$ cat config.mk
export PLATFORM = ihp-sg13g2
export DESIGN_NAME = l1a_event_tagger
export DESIGN_NICKNAME = d
export VERILOG_FILES = /design/src/rtl/etroc2readout_pkg.sv /design/src/rtl/l1a_event_tagger_tagFifo.sv /design/src/rtl/l1a_event_tagger.sv
export SDC_FILE = /design/constraint.sdc
export NUM_CORES = 1
export LEC_CHECK = 0
export ABC_AREA = 1
export BUFFER_PORTS_ARGS = -buffer_cell sg13g2_buf_2
export CORE_MARGIN = 22
export CORE_UTILIZATION = 54
export CTS_CLUSTER_SIZE = 8
export DETAILED_ROUTE_END_ITERATION = 10
export PLACE_DENSITY = 0.85
export SLEW_MARGIN = 20
export SYNTH_ARGS = -nofsm -noshare
export SYNTH_HDL_FRONTEND = slang
export SYNTH_HIERARCHICAL = 1
export SYNTH_SLANG_ARGS = --single-unit
$ cat constraint.sdc
create_clock -name clk40 -period 2 [get_ports clk40]
set_input_delay 0.4 -clock clk40 [delete_from_list [all_inputs] [get_ports clk40]]
set_output_delay 0.4 -clock clk40 [all_outputs]
set_load 0.05 [all_outputs]
$ cat src/rtl/etroc2readout_pkg.sv
// etroc2readout_pkg: shared constants and types for the ETROC2 readout blocks
//   BC_MAX_DEFAULT : last BCID before wrap (3564 bunches per orbit)
//   BCID_W / EVT_W : bunch-counter and event-number field widths
//   syncState_t    : BCID synchronisation state
//   tag_t          : one L1A tag as stored in the tag FIFO
package etroc2readout_pkg;
  localparam int BC_MAX_DEFAULT = 3563;
  localparam int BCID_W = 12;
  localparam int EVT_W = 8;
  typedef enum logic {UNSYNC = 1'b0, SYNCED = 1'b1} syncState_t;
  typedef struct packed {
    logic [BCID_W-1:0] bcid;
    logic [EVT_W-1:0]  evt;
  } tag_t;
endpackage

$ cat src/rtl/l1a_event_tagger_tagFifo.sv
// tagFifo: first-word-fall-through FIFO with synchronous flush
//   clk, rstn     : clock, asynchronous active-low reset
//   flush         : empties the FIFO (wins over push/pop)
//   push, wrData  : write request and data (ignored when full unless popping)
//   pop           : remove head (ignored when empty)
//   rdData        : head entry, forced to 0 while empty
//   empty, full   : occupancy flags
module tagFifo #(
  parameter int WIDTH = 20,
  parameter int DEPTH = 8
) (
  input  logic             clk,
  input  logic             rstn,
  input  logic             flush,
  input  logic             push,
  input  logic             pop,
  input  logic [WIDTH-1:0] wrData,
  output logic [WIDTH-1:0] rdData,
  output logic             empty,
  output logic             full
);
  localparam int AW = $clog2(DEPTH);
  logic [WIDTH-1:0] mem [DEPTH];
  logic [AW:0] wrPtr, rdPtr;
  logic doPush, doPop;
  // pointers carry one extra wrap bit so full and empty are distinguishable
  assign empty = wrPtr == rdPtr;
  assign full = wrPtr == {~rdPtr[AW], rdPtr[AW-1:0]};
  assign doPop = pop && !empty;
  assign doPush = push && (!full || doPop);
  assign rdData = empty ? '0 : mem[rdPtr[AW-1:0]];
  always_ff @(posedge clk or negedge rstn)
    if (!rstn) begin
      wrPtr <= '0;
      rdPtr <= '0;
    end else if (flush) begin
      wrPtr <= '0;
      rdPtr <= '0;
    end else begin
      if (doPush) wrPtr <= wrPtr + 1'b1;
      if (doPop) rdPtr <= rdPtr + 1'b1;
    end
  always_ff @(posedge clk)
    if (doPush) mem[wrPtr[AW-1:0]] <= wrData;
endmodule

$ cat src/rtl/l1a_event_tagger.sv
// l1a_event_tagger: bunch counter plus L1A event tagging into a readout FIFO
//   clk40, rstn        : 40 MHz clock, asynchronous active-low reset
//   fcBCR/fcL1A/fcL1ARst : decoded fast-command strobes
//   bcidOffset         : BCID loaded on BCR (values above BC_MAX load 0)
//   rdEn               : pop request from readout
//   bcidSynced, bcid   : sync status and current bunch counter
//   tagValid/tagBCID/tagEvent : FIFO head
//   fifoFull           : FIFO holds FIFO_DEPTH entries
//   l1aDropCount       : saturating count of L1As lost to overflow,
//                        present only with L1A_DROP_COUNT_EN defined (else 0)
module l1a_event_tagger
  import etroc2readout_pkg::*;
#(
  parameter int FIFO_DEPTH = 8,
  parameter int BC_MAX = BC_MAX_DEFAULT
) (
  input  logic              clk40,
  input  logic              rstn,
  input  logic              fcBCR,
  input  logic              fcL1A,
  input  logic              fcL1ARst,
  input  logic [BCID_W-1:0] bcidOffset,
  input  logic              rdEn,
  output logic              bcidSynced,
  output logic [BCID_W-1:0] bcid,
  output logic              tagValid,
  output logic [BCID_W-1:0] tagBCID,
  output logic [EVT_W-1:0]  tagEvent,
  output logic              fifoFull,
  output logic [7:0]        l1aDropCount
);
  localparam logic [BCID_W-1:0] BC_LAST = BCID_W'(BC_MAX);
  syncState_t state, nextState;
  logic [EVT_W-1:0] eventCnt;
  logic accept, empty;
  tag_t pushTag, headTag;
  always_ff @(posedge clk40 or negedge rstn)
    if (!rstn) state <= UNSYNC;
    else state <= nextState;
  always_comb nextState = (state == UNSYNC && fcBCR) ? SYNCED : state;
  always_comb bcidSynced = state == SYNCED;
  always_ff @(posedge clk40 or negedge rstn)
    if (!rstn) bcid <= '0;
    else if (fcBCR) bcid <= bcidOffset > BC_LAST ? '0 : bcidOffset;
    else if (bcidSynced) bcid <= bcid == BC_LAST ? '0 : bcid + BCID_W'(1);
  // an L1A coincident with an event-counter reset is discarded outright
  assign accept = bcidSynced && fcL1A && !fcL1ARst;
  always_ff @(posedge clk40 or negedge rstn)
    if (!rstn) eventCnt <= '0;
    else if (fcL1ARst) eventCnt <= '0;
    else if (accept) eventCnt <= eventCnt + EVT_W'(1);
  // bcid here is still the pre-BCR value when fcBCR coincides with fcL1A
  assign pushTag = '{bcid: bcid, evt: eventCnt};
  tagFifo #(.WIDTH($bits(tag_t)), .DEPTH(FIFO_DEPTH)) uFifo (
    .clk(clk40),
    .rstn(rstn),
    .flush(fcL1ARst),
    .push(accept),
    .pop(rdEn),
    .wrData(pushTag),
    .rdData(headTag),
    .empty(empty),
    .full(fifoFull)
  );
  assign tagValid = !empty;
  assign tagBCID = headTag.bcid;
  assign tagEvent = headTag.evt;
`ifdef L1A_DROP_COUNT_EN
  logic drop;
  assign drop = accept && fifoFull && !(rdEn && tagValid);
  always_ff @(posedge clk40 or negedge rstn)
    if (!rstn) l1aDropCount <= '0;
    else if (drop && l1aDropCount != 8'hFF) l1aDropCount <= l1aDropCount + 8'd1;
`else
  assign l1aDropCount = '0;
`endif
endmodule
$ cat ihp-sg13g2_excerpts/config.mk
# Some lines of ihp-sg13g2/config.mk
# A value set with ?= is a default, which the design's own settings replace.
export DONT_USE_CELLS += \
sg13g2_lgcp_1 \
sg13g2_sighold \
sg13g2_slgcp_1 \
sg13g2_dfrbp_2
export MIN_ROUTING_LAYER    ?= Metal2
export MAX_ROUTING_LAYER    ?= Metal5
$ cat ihp-sg13g2_excerpts/tech.lef
# Some lines of ihp-sg13g2/lef/sg13g2_tech.lef
LAYER Metal1
  TYPE ROUTING ;
  DIRECTION HORIZONTAL ;
  PITCH 0.42 ;
  WIDTH 0.16 ;
END Metal1
LAYER Metal2
  TYPE ROUTING ;
  DIRECTION VERTICAL ;
  PITCH 0.48 ;
  WIDTH 0.20 ;
END Metal2
LAYER Metal3
  TYPE ROUTING ;
  DIRECTION HORIZONTAL ;
  PITCH 0.42 ;
  WIDTH 0.20 ;
END Metal3
LAYER Metal4
  TYPE ROUTING ;
  DIRECTION VERTICAL ;
  PITCH 0.48 ;
  WIDTH 0.20 ;
END Metal4
LAYER Metal5
  TYPE ROUTING ;
  DIRECTION HORIZONTAL ;
  PITCH 0.42 ;
  WIDTH 0.20 ;
END Metal5
# Some lines of ihp-sg13g2/lef/sg13g2_stdcell.lef
SITE CoreSite
  CLASS CORE ;
  SIZE 0.48 BY 3.78 ;
END CoreSite
$ cat ihp-sg13g2_excerpts/setRC.tcl
# Some lines of ihp-sg13g2/setRC.tcl
# Resistance in kohm and capacitance in pF, per um of wire. Final timing uses extracted values instead.
set_layer_rc -layer Metal2 -resistance 2.53519E-03 -capacitance 1.69121E-04
set_layer_rc -layer Metal3 -resistance 1.54329E-03 -capacitance 1.82832E-04
set_layer_rc -layer Metal4 -resistance 6.31424E-04 -capacitance 1.66454E-04
set_layer_rc -layer Metal5 -resistance 6.84051E-04 -capacitance 8.57431E-05
set_wire_rc -signal -resistance 2.07259E-03 -capacitance 1.73072E-04
set_wire_rc -clock -resistance 2.48603E-03 -capacitance 1.44812E-04
$ cat ihp-sg13g2_excerpts/cells.lib
/* Excerpt of the cell library that the flow read, with its values unchanged. Cells: for some kinds
   of gate, the type with the most instances after synthesis. Some cells of the worst setup path
   after layout are included. Delay tables are given for some arcs of that path. The other tables
   are samples, cut to their first index points. Everything else is left out. */
/* ihp-sg13g2/lib/sg13g2_stdcell_typ_1p20V_25C.lib */
library (sg13g2_stdcell_typ_1p20V_25C) {
  delay_model : table_lookup;
  capacitive_load_unit (1,pf);
  leakage_power_unit : "1pW";
  time_unit : "1ns";
  voltage_unit : "1V";
  nom_temperature : 25;
  nom_voltage : 1.2;
  operating_conditions (sg13g2_stdcell_typ_1p20V_25C) {
    process : 1;
    temperature : 25;
    voltage : 1.2;
  }
  lu_table_template (TIMING_DELAY_7x7ds1) {
    variable_1 : input_net_transition;
    variable_2 : total_output_net_capacitance;
  }
  power_lut_template (passive_POWER_7x1ds1) {
    variable_1 : input_transition_time;
  }
  cell (sg13g2_buf_1) {
    area : 7.2576;
    cell_leakage_power : 110.317;
    pin (X) {
      direction : "output";
      function : "A";
      max_capacitance : 0.3;
    }
    pin (A) {
      direction : "input";
      capacitance : 0.00226339;
    }
  }
  cell (sg13g2_dfrbpq_1) {
    area : 48.9888;
    cell_leakage_power : 510.516;
    pin (Q) {
      direction : "output";
      function : "IQ";
      max_capacitance : 0.3;
    }
    pin (CLK) {
      direction : "input";
      capacitance : 0.00276968;
      internal_power () {
        rise_power (passive_POWER_7x1ds1) {
          index_1 ("0.0186, 0.0966");
          values ( \
            "0.0110468, 0.0106605" \
          );
        }
      }
    }
    pin (D) {
      direction : "input";
      capacitance : 0.00141962;
    }
    pin (RESET_B) {
      direction : "input";
      capacitance : 0.00508666;
    }
    ff (IQ,IQN) {
      clear : "RESET_B'";
      clocked_on : "CLK";
      next_state : "D";
    }
  }
  cell (sg13g2_nand2_2) {
    area : 10.8864;
    cell_leakage_power : 160.595;
    pin (Y) {
      direction : "output";
      function : "!(A*B)";
      max_capacitance : 0.6;
      timing () {
        related_pin : "A";
        timing_sense : negative_unate;
        timing_type : combinational;
        cell_fall (TIMING_DELAY_7x7ds1) {
          index_1 ("0.0186, 0.0966, 0.174, 0.3294, 0.6408, 1.263, 2.5074");
          index_2 ("0.001, 0.0468, 0.078, 0.1296, 0.216, 0.36, 0.6");
          values ( \
            "0.027759, 0.128487, 0.194985, 0.3049, 0.488909, 0.795165, 1.30555", \
            "0.0486642, 0.169885, 0.237191, 0.347275, 0.531201, 0.837848, 1.34838", \
            "0.0604594, 0.205843, 0.277278, 0.388975, 0.572965, 0.879277, 1.39052", \
            "0.0763355, 0.262417, 0.345925, 0.467489, 0.655471, 0.962134, 1.4726", \
            "0.099341, 0.346731, 0.452737, 0.598365, 0.809961, 1.12933, 1.64114", \
            "0.131764, 0.467953, 0.607116, 0.796369, 1.05556, 1.42464, 1.97195", \
            "0.178595, 0.631576, 0.82412, 1.07624, 1.41814, 1.88283, 2.53313" \
          );
        }
      }
    }
    pin (A) {
      direction : "input";
      capacitance : 0.00559162;
    }
    pin (B) {
      direction : "input";
      capacitance : 0.00571313;
    }
  }
  cell (sg13g2_nor2_1) {
    area : 7.2576;
    cell_leakage_power : 82.9235;
    pin (Y) {
      direction : "output";
      function : "!(A+B)";
      max_capacitance : 0.3;
    }
    pin (A) {
      direction : "input";
      capacitance : 0.00304068;
    }
    pin (B) {
      direction : "input";
      capacitance : 0.00291906;
    }
  }
  cell (sg13g2_nor2b_2) {
    area : 12.7008;
    pin (Y) {
      direction : "output";
      function : "!(A+!B_N)";
      max_capacitance : 0.6;
      timing () {
        related_pin : "A";
        timing_sense : negative_unate;
        timing_type : combinational;
        cell_rise (TIMING_DELAY_7x7ds1) {
          index_1 ("0.0186, 0.0966, 0.174, 0.3294, 0.6408, 1.263, 2.5074");
          index_2 ("0.001, 0.0468, 0.078, 0.1296, 0.216, 0.36, 0.6");
          values ( \
            "0.0307219, 0.166918, 0.257092, 0.405377, 0.653767, 1.06762, 1.75655", \
            "0.0513053, 0.202243, 0.292557, 0.441398, 0.690123, 1.10406, 1.79484", \
            "0.0617032, 0.235822, 0.327424, 0.476224, 0.724669, 1.13937, 1.82792", \
            "0.0761514, 0.293664, 0.394833, 0.548381, 0.797729, 1.21153, 1.90119", \
            "0.0947806, 0.380969, 0.505954, 0.681406, 0.944173, 1.36145, 2.05083", \
            "0.118572, 0.500238, 0.662401, 0.883606, 1.19224, 1.64553, 2.34493", \
            "0.148311, 0.654464, 0.874507, 1.16672, 1.56439, 2.11179, 2.89584" \
          );
        }
      }
    }
    pin (A) {
      direction : "input";
      capacitance : 0.00567165;
    }
    pin (B_N) {
      direction : "input";
      capacitance : 0.00268047;
    }
  }
  cell (sg13g2_o21ai_1) {
    area : 9.072;
    cell_leakage_power : 126.64;
    pin (Y) {
      direction : "output";
      function : "!((A1+A2)*B1)";
      max_capacitance : 0.3;
    }
    pin (A1) {
      direction : "input";
      capacitance : 0.00337155;
    }
    pin (A2) {
      direction : "input";
      capacitance : 0.0033406;
    }
    pin (B1) {
      direction : "input";
      capacitance : 0.00320963;
    }
  }
  cell (sg13g2_xnor2_1) {
    area : 14.5152;
    pin (Y) {
      direction : "output";
      function : "!(A^B)";
      max_capacitance : 0.3;
      timing () {
        related_pin : "B";
        timing_sense : non_unate;
        timing_type : combinational;
        cell_rise (TIMING_DELAY_7x7ds1) {
          index_1 ("0.0186, 0.0966, 0.174, 0.3294, 0.6408, 1.263, 2.5074");
          index_2 ("0.001, 0.0234, 0.039, 0.0648, 0.108, 0.18, 0.3");
          values ( \
            "0.04714, 0.18021, 0.270233, 0.418857, 0.667403, 1.08137, 1.77114", \
            "0.0754391, 0.216223, 0.306536, 0.455278, 0.70431, 1.11826, 1.80917", \
            "0.0931871, 0.250497, 0.341779, 0.490536, 0.739384, 1.15429, 1.84316", \
            "0.117208, 0.310498, 0.410206, 0.56315, 0.812356, 1.22616, 1.91621", \
            "0.149833, 0.402467, 0.524303, 0.697577, 0.959387, 1.37655, 2.06584", \
            "0.191337, 0.52849, 0.685582, 0.903255, 1.20989, 1.66133, 2.36013", \
            "0.243792, 0.692733, 0.905899, 1.19166, 1.58563, 2.13011, 2.91259" \
          );
        }
      }
    }
    pin (A) {
      direction : "input";
      capacitance : 0.00562179;
    }
    pin (B) {
      direction : "input";
      capacitance : 0.00508831;
    }
  }
}
After elaboration in Yosys (flattened, before gate mapping)

Memory sizes are Yosys's and may differ from the RTL's.
Cells that the tools add are included.
Widths: inputs -> output; s select.

Bits in registers: 29
Memory bits (writable): 160
Bits of input ports: 18
Output and inout bits: 43
Logic and storage cells: 42
Memories kept: 1

Add/subtract/negate cells: 4
$lt $le $gt $ge: 1
Equal/unequal tests: 3
Multiplexer cells: 13
Bitwise gates (word level): 2
Reduce and logical (&&, ||, !) cells: 13

Memory list:

| memory    | words | bits a word | read ports | clocked after memory_dff | wr ports | line                           | text |
|---|---|---|---|---|---|---|---|
| uFifo.mem | 8     | 20          | 1          | 0                        | 1        | l1a_event_tagger_tagFifo.sv:23 | `logic [WIDTH-1:0] mem [DEPTH];` |

Operators with widths:

| cell                  | count |
|---|---|
| $mux 12               | 4 |
| $mux 20               | 1 |
| $mux 4                | 4 |
| $mux 8                | 2 |
| $add 12x1->12 const B | 1 |
| $eq 12x12->1 const B  | 1 |
| $gt 12x12->1 const B  | 1 |
| $add 4x1->4 const B   | 2 |
| $add 8x1->8 const B   | 1 |
| $eq 4x4->1            | 2 |
| $reduce_bool 2->1     | 4 |
| $logic_and 1x1->1     | 5 |
| $logic_not 1->1       | 3 |
| $mux 1                | 2 |
| $not 1->1             | 2 |
| $logic_or 1x1->1      | 1 |

Logic depth before layout (Yosys ltp)

Depth after elaboration: 7
Gate-level depth with buffers: 12
Mapped depth without buffers: 9

By module

The synthesis kept the hierarchy.

By module, submodules not included:

| module           | instances | cells each | area an instance (sq um) | seq. area each (sq um) |
|---|---|---|---|---|
| tagFifo          | 1         | 1037       | 17230.6                  | 8230.1 |
| l1a_event_tagger | 1         | 160        | 2193.4                   | 1028.8 |

Least setup slack after synthesis

Ideal clock, no wire load.

Kind: reg-to-output
Start: register uFifo.rdPtr[2]
End: output tagBCID[2]
Data arrival time: 1.122 ns
Data required time: 1.600 ns
Slack: 0.478 ns
Stages on the path, launching flop included: 7
Path buffers: 3
Cell sequence: dfrbpq_1 > buf_8 > buf_2 > buf_1 > mux2_1 > a22oi_1 > a21oi_1

Longest elaborated chain between the ends: 2
Elaborated cells between the ends (all ways): 3
Those cells by class: 1 x eq/ne; 1 x mux; 1 x memory

RTL lines:

| element                                           | line                           | text |
|---|---|---|
| start: declaration                                | l1a_event_tagger_tagFifo.sv:24 | `logic [AW:0] wrPtr, rdPtr;` |
| start signal: assignment                          | l1a_event_tagger_tagFifo.sv:41 | `if (doPop) rdPtr <= rdPtr + 1'b1;` |
| $mem_v2 8x20 / $eq 4x4->1 (equally long branches) | --                             |  |
| $mux 20 *                                         | l1a_event_tagger_tagFifo.sv:31 | `assign rdData = empty ? '0 : mem[rdPtr[AW-1:0]];` |
| end: declaration                                  | l1a_event_tagger.sv:27         | `output logic [BCID_W-1:0] tagBCID,` |

Every way passes the cells marked *; elsewhere a longest branch is shown, timed or not.

Worst setup path in the final report

Start: register uFifo.rdPtr[0]
End: output tagEvent[5]

Longest elaborated chain between the ends: 2
Elaborated cells between the ends (all ways): 3
Those cells by class: 1 x eq/ne; 1 x mux; 1 x memory

RTL lines:

| element          | line                           | text |
|---|---|---|
| $eq 4x4->1       | l1a_event_tagger_tagFifo.sv:27 | `assign empty = wrPtr == rdPtr;` |
| net empty        | l1a_event_tagger.sv:35         | `logic accept, empty;` |
| $mux 20          | l1a_event_tagger_tagFifo.sv:31 |  |
| end: declaration | l1a_event_tagger.sv:28         | `output logic [EVT_W-1:0] tagEvent,` |

The timed path passes the listed nets, and every way through them passes these cells.

Cells and area after synthesis, for the excerpt's cell types

Cells by type:

| cell                          | count | area of all instances (sq um) |
|---|---|---|
| nand2_2                       | 296   | 3222.4 |
| dfrbpq_1                      | 189   | 9258.9 |
| o21ai_1                       | 83    | 753.0 |
| nor2_1                        | 65    | 471.7 |
| buf_1                         | 64    | 464.5 |
| xnor2_1                       | 7     | 101.6 |
| nor2b_2                       | 2     | 25.4 |
| types not in the excerpt (25) | 491   | 5126.5 |
| total                         | 1197  | 19423.9 |

Worst setup path after layout, arc by arc

With extracted wires. A load is pins plus wire; the timer also models wire resistance, so a delay can differ from the table's value at that load.

Kind: reg-to-output
Launch clock arrival: 0.3730 ns

Arcs:

| cell     | pins     | edge in and out | input wire delay (ns) | input slew (ns) | load capacitance (pF) | arc delay (ns) | output arrival (ns) |
|---|---|---|---|---|---|---|---|
| dfrbpq_2 | CLK to Q | rise to rise    | 0.0000                | 0.0304          | 0.0583                | 0.2601         | 0.6331 |
| xnor2_1  | B to Y   | rise to rise    | 0.0011                | 0.1252          | 0.0145                | 0.1702         | 0.8044 |
| nand2_2  | B to Y   | rise to fall    | 0.0002                | 0.1542          | 0.0086                | 0.0881         | 0.8928 |
| nor2b_2  | A to Y   | fall to rise    | 0.0001                | 0.0565          | 0.0121                | 0.0753         | 0.9682 |
| nand2_2  | A to Y   | rise to fall    | 0.0001                | 0.0706          | 0.0108                | 0.0661         | 1.0344 |
| inv_2    | A to Y   | fall to rise    | 0.0001                | 0.0509          | 0.0521                | 0.1087         | 1.1432 |
| buf_2    | A to X   | rise to rise    | 0.0003                | 0.1123          | 0.0342                | 0.1500         | 1.2935 |
| a21oi_1  | B1 to Y  | rise to fall    | 0.0003                | 0.0802          | 0.0148                | 0.0832         | 1.3770 |
| buf_4    | A to X   | fall to fall    | 0.0003                | 0.1080          | 0.0601                | 0.1441         | 1.5215 |

Data arrival time: 1.5232 ns
Data required time: 1.6000 ns
Slack: 0.0768 ns

==> reports/results.txt <==
The tools report the initial antenna violation count as 0. In the routed design, unresolved DRC markers number 0. The largest individual stage delay along the critical path comes from the cell sg13g2_dfrbpq_2.

CTS built an H-tree with a depth of 5. By count the netlist is led by sg13g2_nand2_2 (296), sg13g2_dfrbpq_1 (189), sg13g2_nand3_1 (153), sg13g2_o21ai_1 (83), sg13g2_nor2_1 (65). Across the VDD grid, the largest voltage drop is 8710 uV.

The tools report the remaining number of nets flagged by the antenna check after routing as 0. The maximum number of pins on one net before global-route repair came out at 17. OpenSTA, run right after detailed placement, puts the worst setup slack at 0.155 ns. The critical path's largest stage delay was 0.26 ns. The first TritonRoute pass finished after 5 iterations. The final critical delay including setup and external delays was 1.92 ns. Clock tree synthesis selected as its root buffer the cell sg13g2_buf_8. The tightest min-delay check is of the in -> reg type. By startpoint and endpoint, the worst setup path is classified as reg -> out. The number of buffers and inverters on the critical path was 3. The logs give 10.2 mW for the total design power and 0.204 ns for the final-layout worst hold slack. The area growth from synthesis to final layout came out at 16.9%.

The post-route cell area is 22700 um^2. In this run the vertical extent of the chip is 234 um. The worst setup path is launched from a flop.

The number of vias after detailed routing was 9112; the total length of routed wires was 39500 um. The diode insertion count for antenna repair is 0. Setup repair after global routing could not meet its margin everywhere.

The highest net fanout along the worst path was 8; the final count of pins violating max slew was 0. Most frequently used cell type in the post-synthesis netlist: sg13g2_nand2_2. The ratio of routed vias to standard cells came out at 6.01. In the post-synthesis netlist, the biggest area contributors are sg13g2_dfrbpq_1 (48%), sg13g2_nand2_2 (17%), sg13g2_nand3_1 (7.1%), sg13g2_o21ai_1 (3.9%), sg13g2_buf_8 (3.2%). The tools report the headroom to the max-slew limit as 79.6%.

The post-synthesis cell type with the largest combined area was sg13g2_dfrbpq_1. The flow inserted 0 tap cells. For this configuration, the core starts out at a cell density of 55.5%.

The count of state elements after synthesis is 189. The tools report the CTS buffer count as 49. Static timing analysis puts the maximum clock frequency at 520 MHz. Counting every sink on the clock net gives 189. The checks that failed: fanout limit. The run gives 1 as the number of max-fanout violations in the final report. The run gives 19400 um^2 as the post-synthesis instance area.

For this run the aggregate overflow at the end of global routing stands at 0. After the first detailed-routing iteration, the DRC count stood at 603. The flow ran to the end, but the final reports show violations.

Average detailed-routed wire length per instance: 26.1 um. Once placement finished, the instance area stood at 21000 um^2. Setup slack on the critical path of the routed design comes to 0.0768 ns. On the critical path the largest part of the delay comes from buffers and inverters. At the end of routability-driven placement, the weighted congestion stood at 0.535. Final hold violation count: 0. The critical path goes through xnor2_1, nand2_2, nor2b_2, nand2_2, inv_2, buf_2, a21oi_1, buf_4.

The run gives 1702 as the fill cell total of the finished layout. The synthesized design devotes to its leading area cell type 47.7% of total area. After clock tree synthesis, the clock-pin slew on the worst setup and hold paths is 0.03 ns. The clock passes through at most 3 buffers. TritonCTS built the clock tree.

The synthesized area divided by synthesized cell count was 16.2 um^2. The dominant synthesized flop cell was sg13g2_dfrbpq_1. The number of top-level design ports is 61, and the final clock period utilization by the worst path is 96.2%. The Yosys warning count was 4; the post-layout net count was 1532.

The share of synthesized area occupied by flip-flops and latches is 47.7%. Setup violations remaining at the end of the flow were counted as 0. The first global-routing pass estimated 61700 um of wire. For the number of global-route vias before repair, the log shows 9138.

The logs give 1.52 ns for the data arrival time of the critical path and 29500 um for the HPWL reported at the end of detailed placement. The tools report the overall die area as 54600 um^2. Synthesis instantiated 32 different standard cells from the library.

For the pin with the worst max-slew slack, the measured transition is 0.510 ns. In this run the tool buffered the top-level ports with 52 buffer cells. Max-cap violations in this run came to 0. The data required time at the worst endpoint was 1.60 ns; the power density over the cells was 448 nW/um^2. For the worst-skew pair, the clock arrives at the later sink with an insertion delay of 0.37 ns.

The core region is 35000 um^2. The fraction of final layout cells sized beyond drive strength 1 is 30.6%, and the largest clock skew in the final design is 0.00589 ns. The cell count after synthesis came out at 1197. The total number of placement rows came out at 49. The worst setup path is captured at a primary output. The cell that appears most often on the critical path is sg13g2_nand2_2.

The analysis attributes to cell leakage a power of 930 nW. The total track usage is 9.59%, and the width of the chip is 234 um.
## metal layers
| layer | up-vias | GRT usage [%] | routed length, um | share of wire, % |
|---|---|---|---|---|
| Metal5 | - | 0 | 17 | 0.043 |
| Metal4 | 3 | 0.475 | 2340 | 5.9 |
| Metal3 | 372 | 14.6 | 16800 | 43 |
| Metal2 | 4186 | 24.4 | 20400 | 52 |
| Metal1 | 4551 | - | - | - |
## path summary, 6_finish.rpt
path / startpoint / endpoint / slack, ns / cells past startpoint
worst min register to register: uFifo/mem[6][19] / uFifo/mem[6][19] / 0.29 / 2
worst min-delay path: bcidOffset[0] / bcid[0] / 0.20 / 3
worst max register to register: uFifo/rdPtr[0] / uFifo/mem[5][13] / 0.22 / 9
worst max-delay path: uFifo/rdPtr[0] / tagEvent[5] / 0.08 / 8
min in group asynchronous: rstn / bcid[6] / 0.28 / 1
max in group asynchronous: rstn / eventCnt[2] / 1.25 / 3
## report_power, final
group,total [mW],internal (mW),switching (mW)
clock network,3.57,2.38,1.19
logic,1.08,0.383,0.700
registers,5.51,5.37,0.139
total,10.2,8.13,2.03
## worst min-delay path: stages
cell and delay, ns:
sg13g2_buf_2 0.06, sg13g2_nand2_1 0.04, sg13g2_a22oi_1 0.04
## sequential cells by signal (all words and copies together), names as in the netlist
| signal | count |
|---|---|
| eventCnt | 8 |
| uFifo/mem | 160 |
| uFifo/rdPtr | 4 |
| uFifo/wrPtr | 4 |
| bcidSynced | 1 |
| bcid | 12 |
## placed cells by master (no fill, tap or decap), types with 2 or more instances in the layout
cell type | netlist | routed
sg13g2_nand2_2 | 296 | 296
sg13g2_dfrbpq_1 | 189 | 185
sg13g2_tiehi | 1 | 160
sg13g2_nand3_1 | 153 | 153
sg13g2_buf_1 | 64 | 115
sg13g2_o21ai_1 | 83 | 83
sg13g2_buf_2 | 6 | 74
sg13g2_nor2_1 | 65 | 64
sg13g2_inv_1 | 58 | 60
sg13g2_a21oi_1 | 58 | 56
sg13g2_buf_8 | 26 | 42
sg13g2_nand2_1 | 39 | 39
sg13g2_mux2_1 | 33 | 33
sg13g2_a22oi_1 | 27 | 27
sg13g2_nor3_1 | 22 | 22
sg13g2_buf_16 | 1 | 16
sg13g2_buf_4 | 15 | 14
sg13g2_nand4_1 | 11 | 11
sg13g2_tielo | 1 | 8
sg13g2_xnor2_1 | 7 | 7
sg13g2_nand2b_1 | 7 | 7
sg13g2_nor3_2 | 6 | 6
sg13g2_a21o_1 | 6 | 6
sg13g2_nor2b_1 | 5 | 5
sg13g2_inv_2 | 3 | 4
sg13g2_nor2_2 | 3 | 4
sg13g2_dfrbpq_2 | 0 | 4
sg13g2_and2_1 | 3 | 3
sg13g2_xor2_1 | 3 | 3
sg13g2_nand3b_1 | 2 | 2
sg13g2_nor2b_2 | 2 | 2
sg13g2_a21oi_2 | 0 | 2
## logic make-up after synthesis
kind of cell,synth area share (%)
AO/OA/AOI/OAI,8.49
flip-flops,47.7
other,0.0747
multiplexers,3.08
AND/OR/NAND/NOR,31.0
buffers and inverters,8.92
XOR/XNOR,0.747
## per-stage QoR
| step | util [%] | TNS (ns) | std cells |
|---|---|---|---|
| after floorplan | - | 0 | 1363 |
| after global placement | 60.0 | 0 | 1460 |
| after detailed placement | 60.0 | 0 | 1460 |
| after CTS | 64.5 | -0.135 | 1512 |
| after global routing | 64.8 | -0.0275 | 1515 |
| final | 64.8 | 0 | 1515 |
## area by class of cell
cell class	instances	area [um^2]	area share, %
Timing Repair Buffer	212	1920	8.46
Sequential cell	189	9270	40.8
Multi-Input combinational cell	833	8430	37.2
Tie cell	168	1220	5.37
Clock inverter	3	16.3	0.0719
Inverter	61	339	1.49
Clock buffer	49	1500	6.63
## repair_timing
item,in CTS,in global routing
resized for setup,10,27
pin swaps,1,3
hold buffers,0,0
setup buffers,0,3
setup endpoints to repair,20,21
No activity file was read; power rests on OpenSTA's default activity.
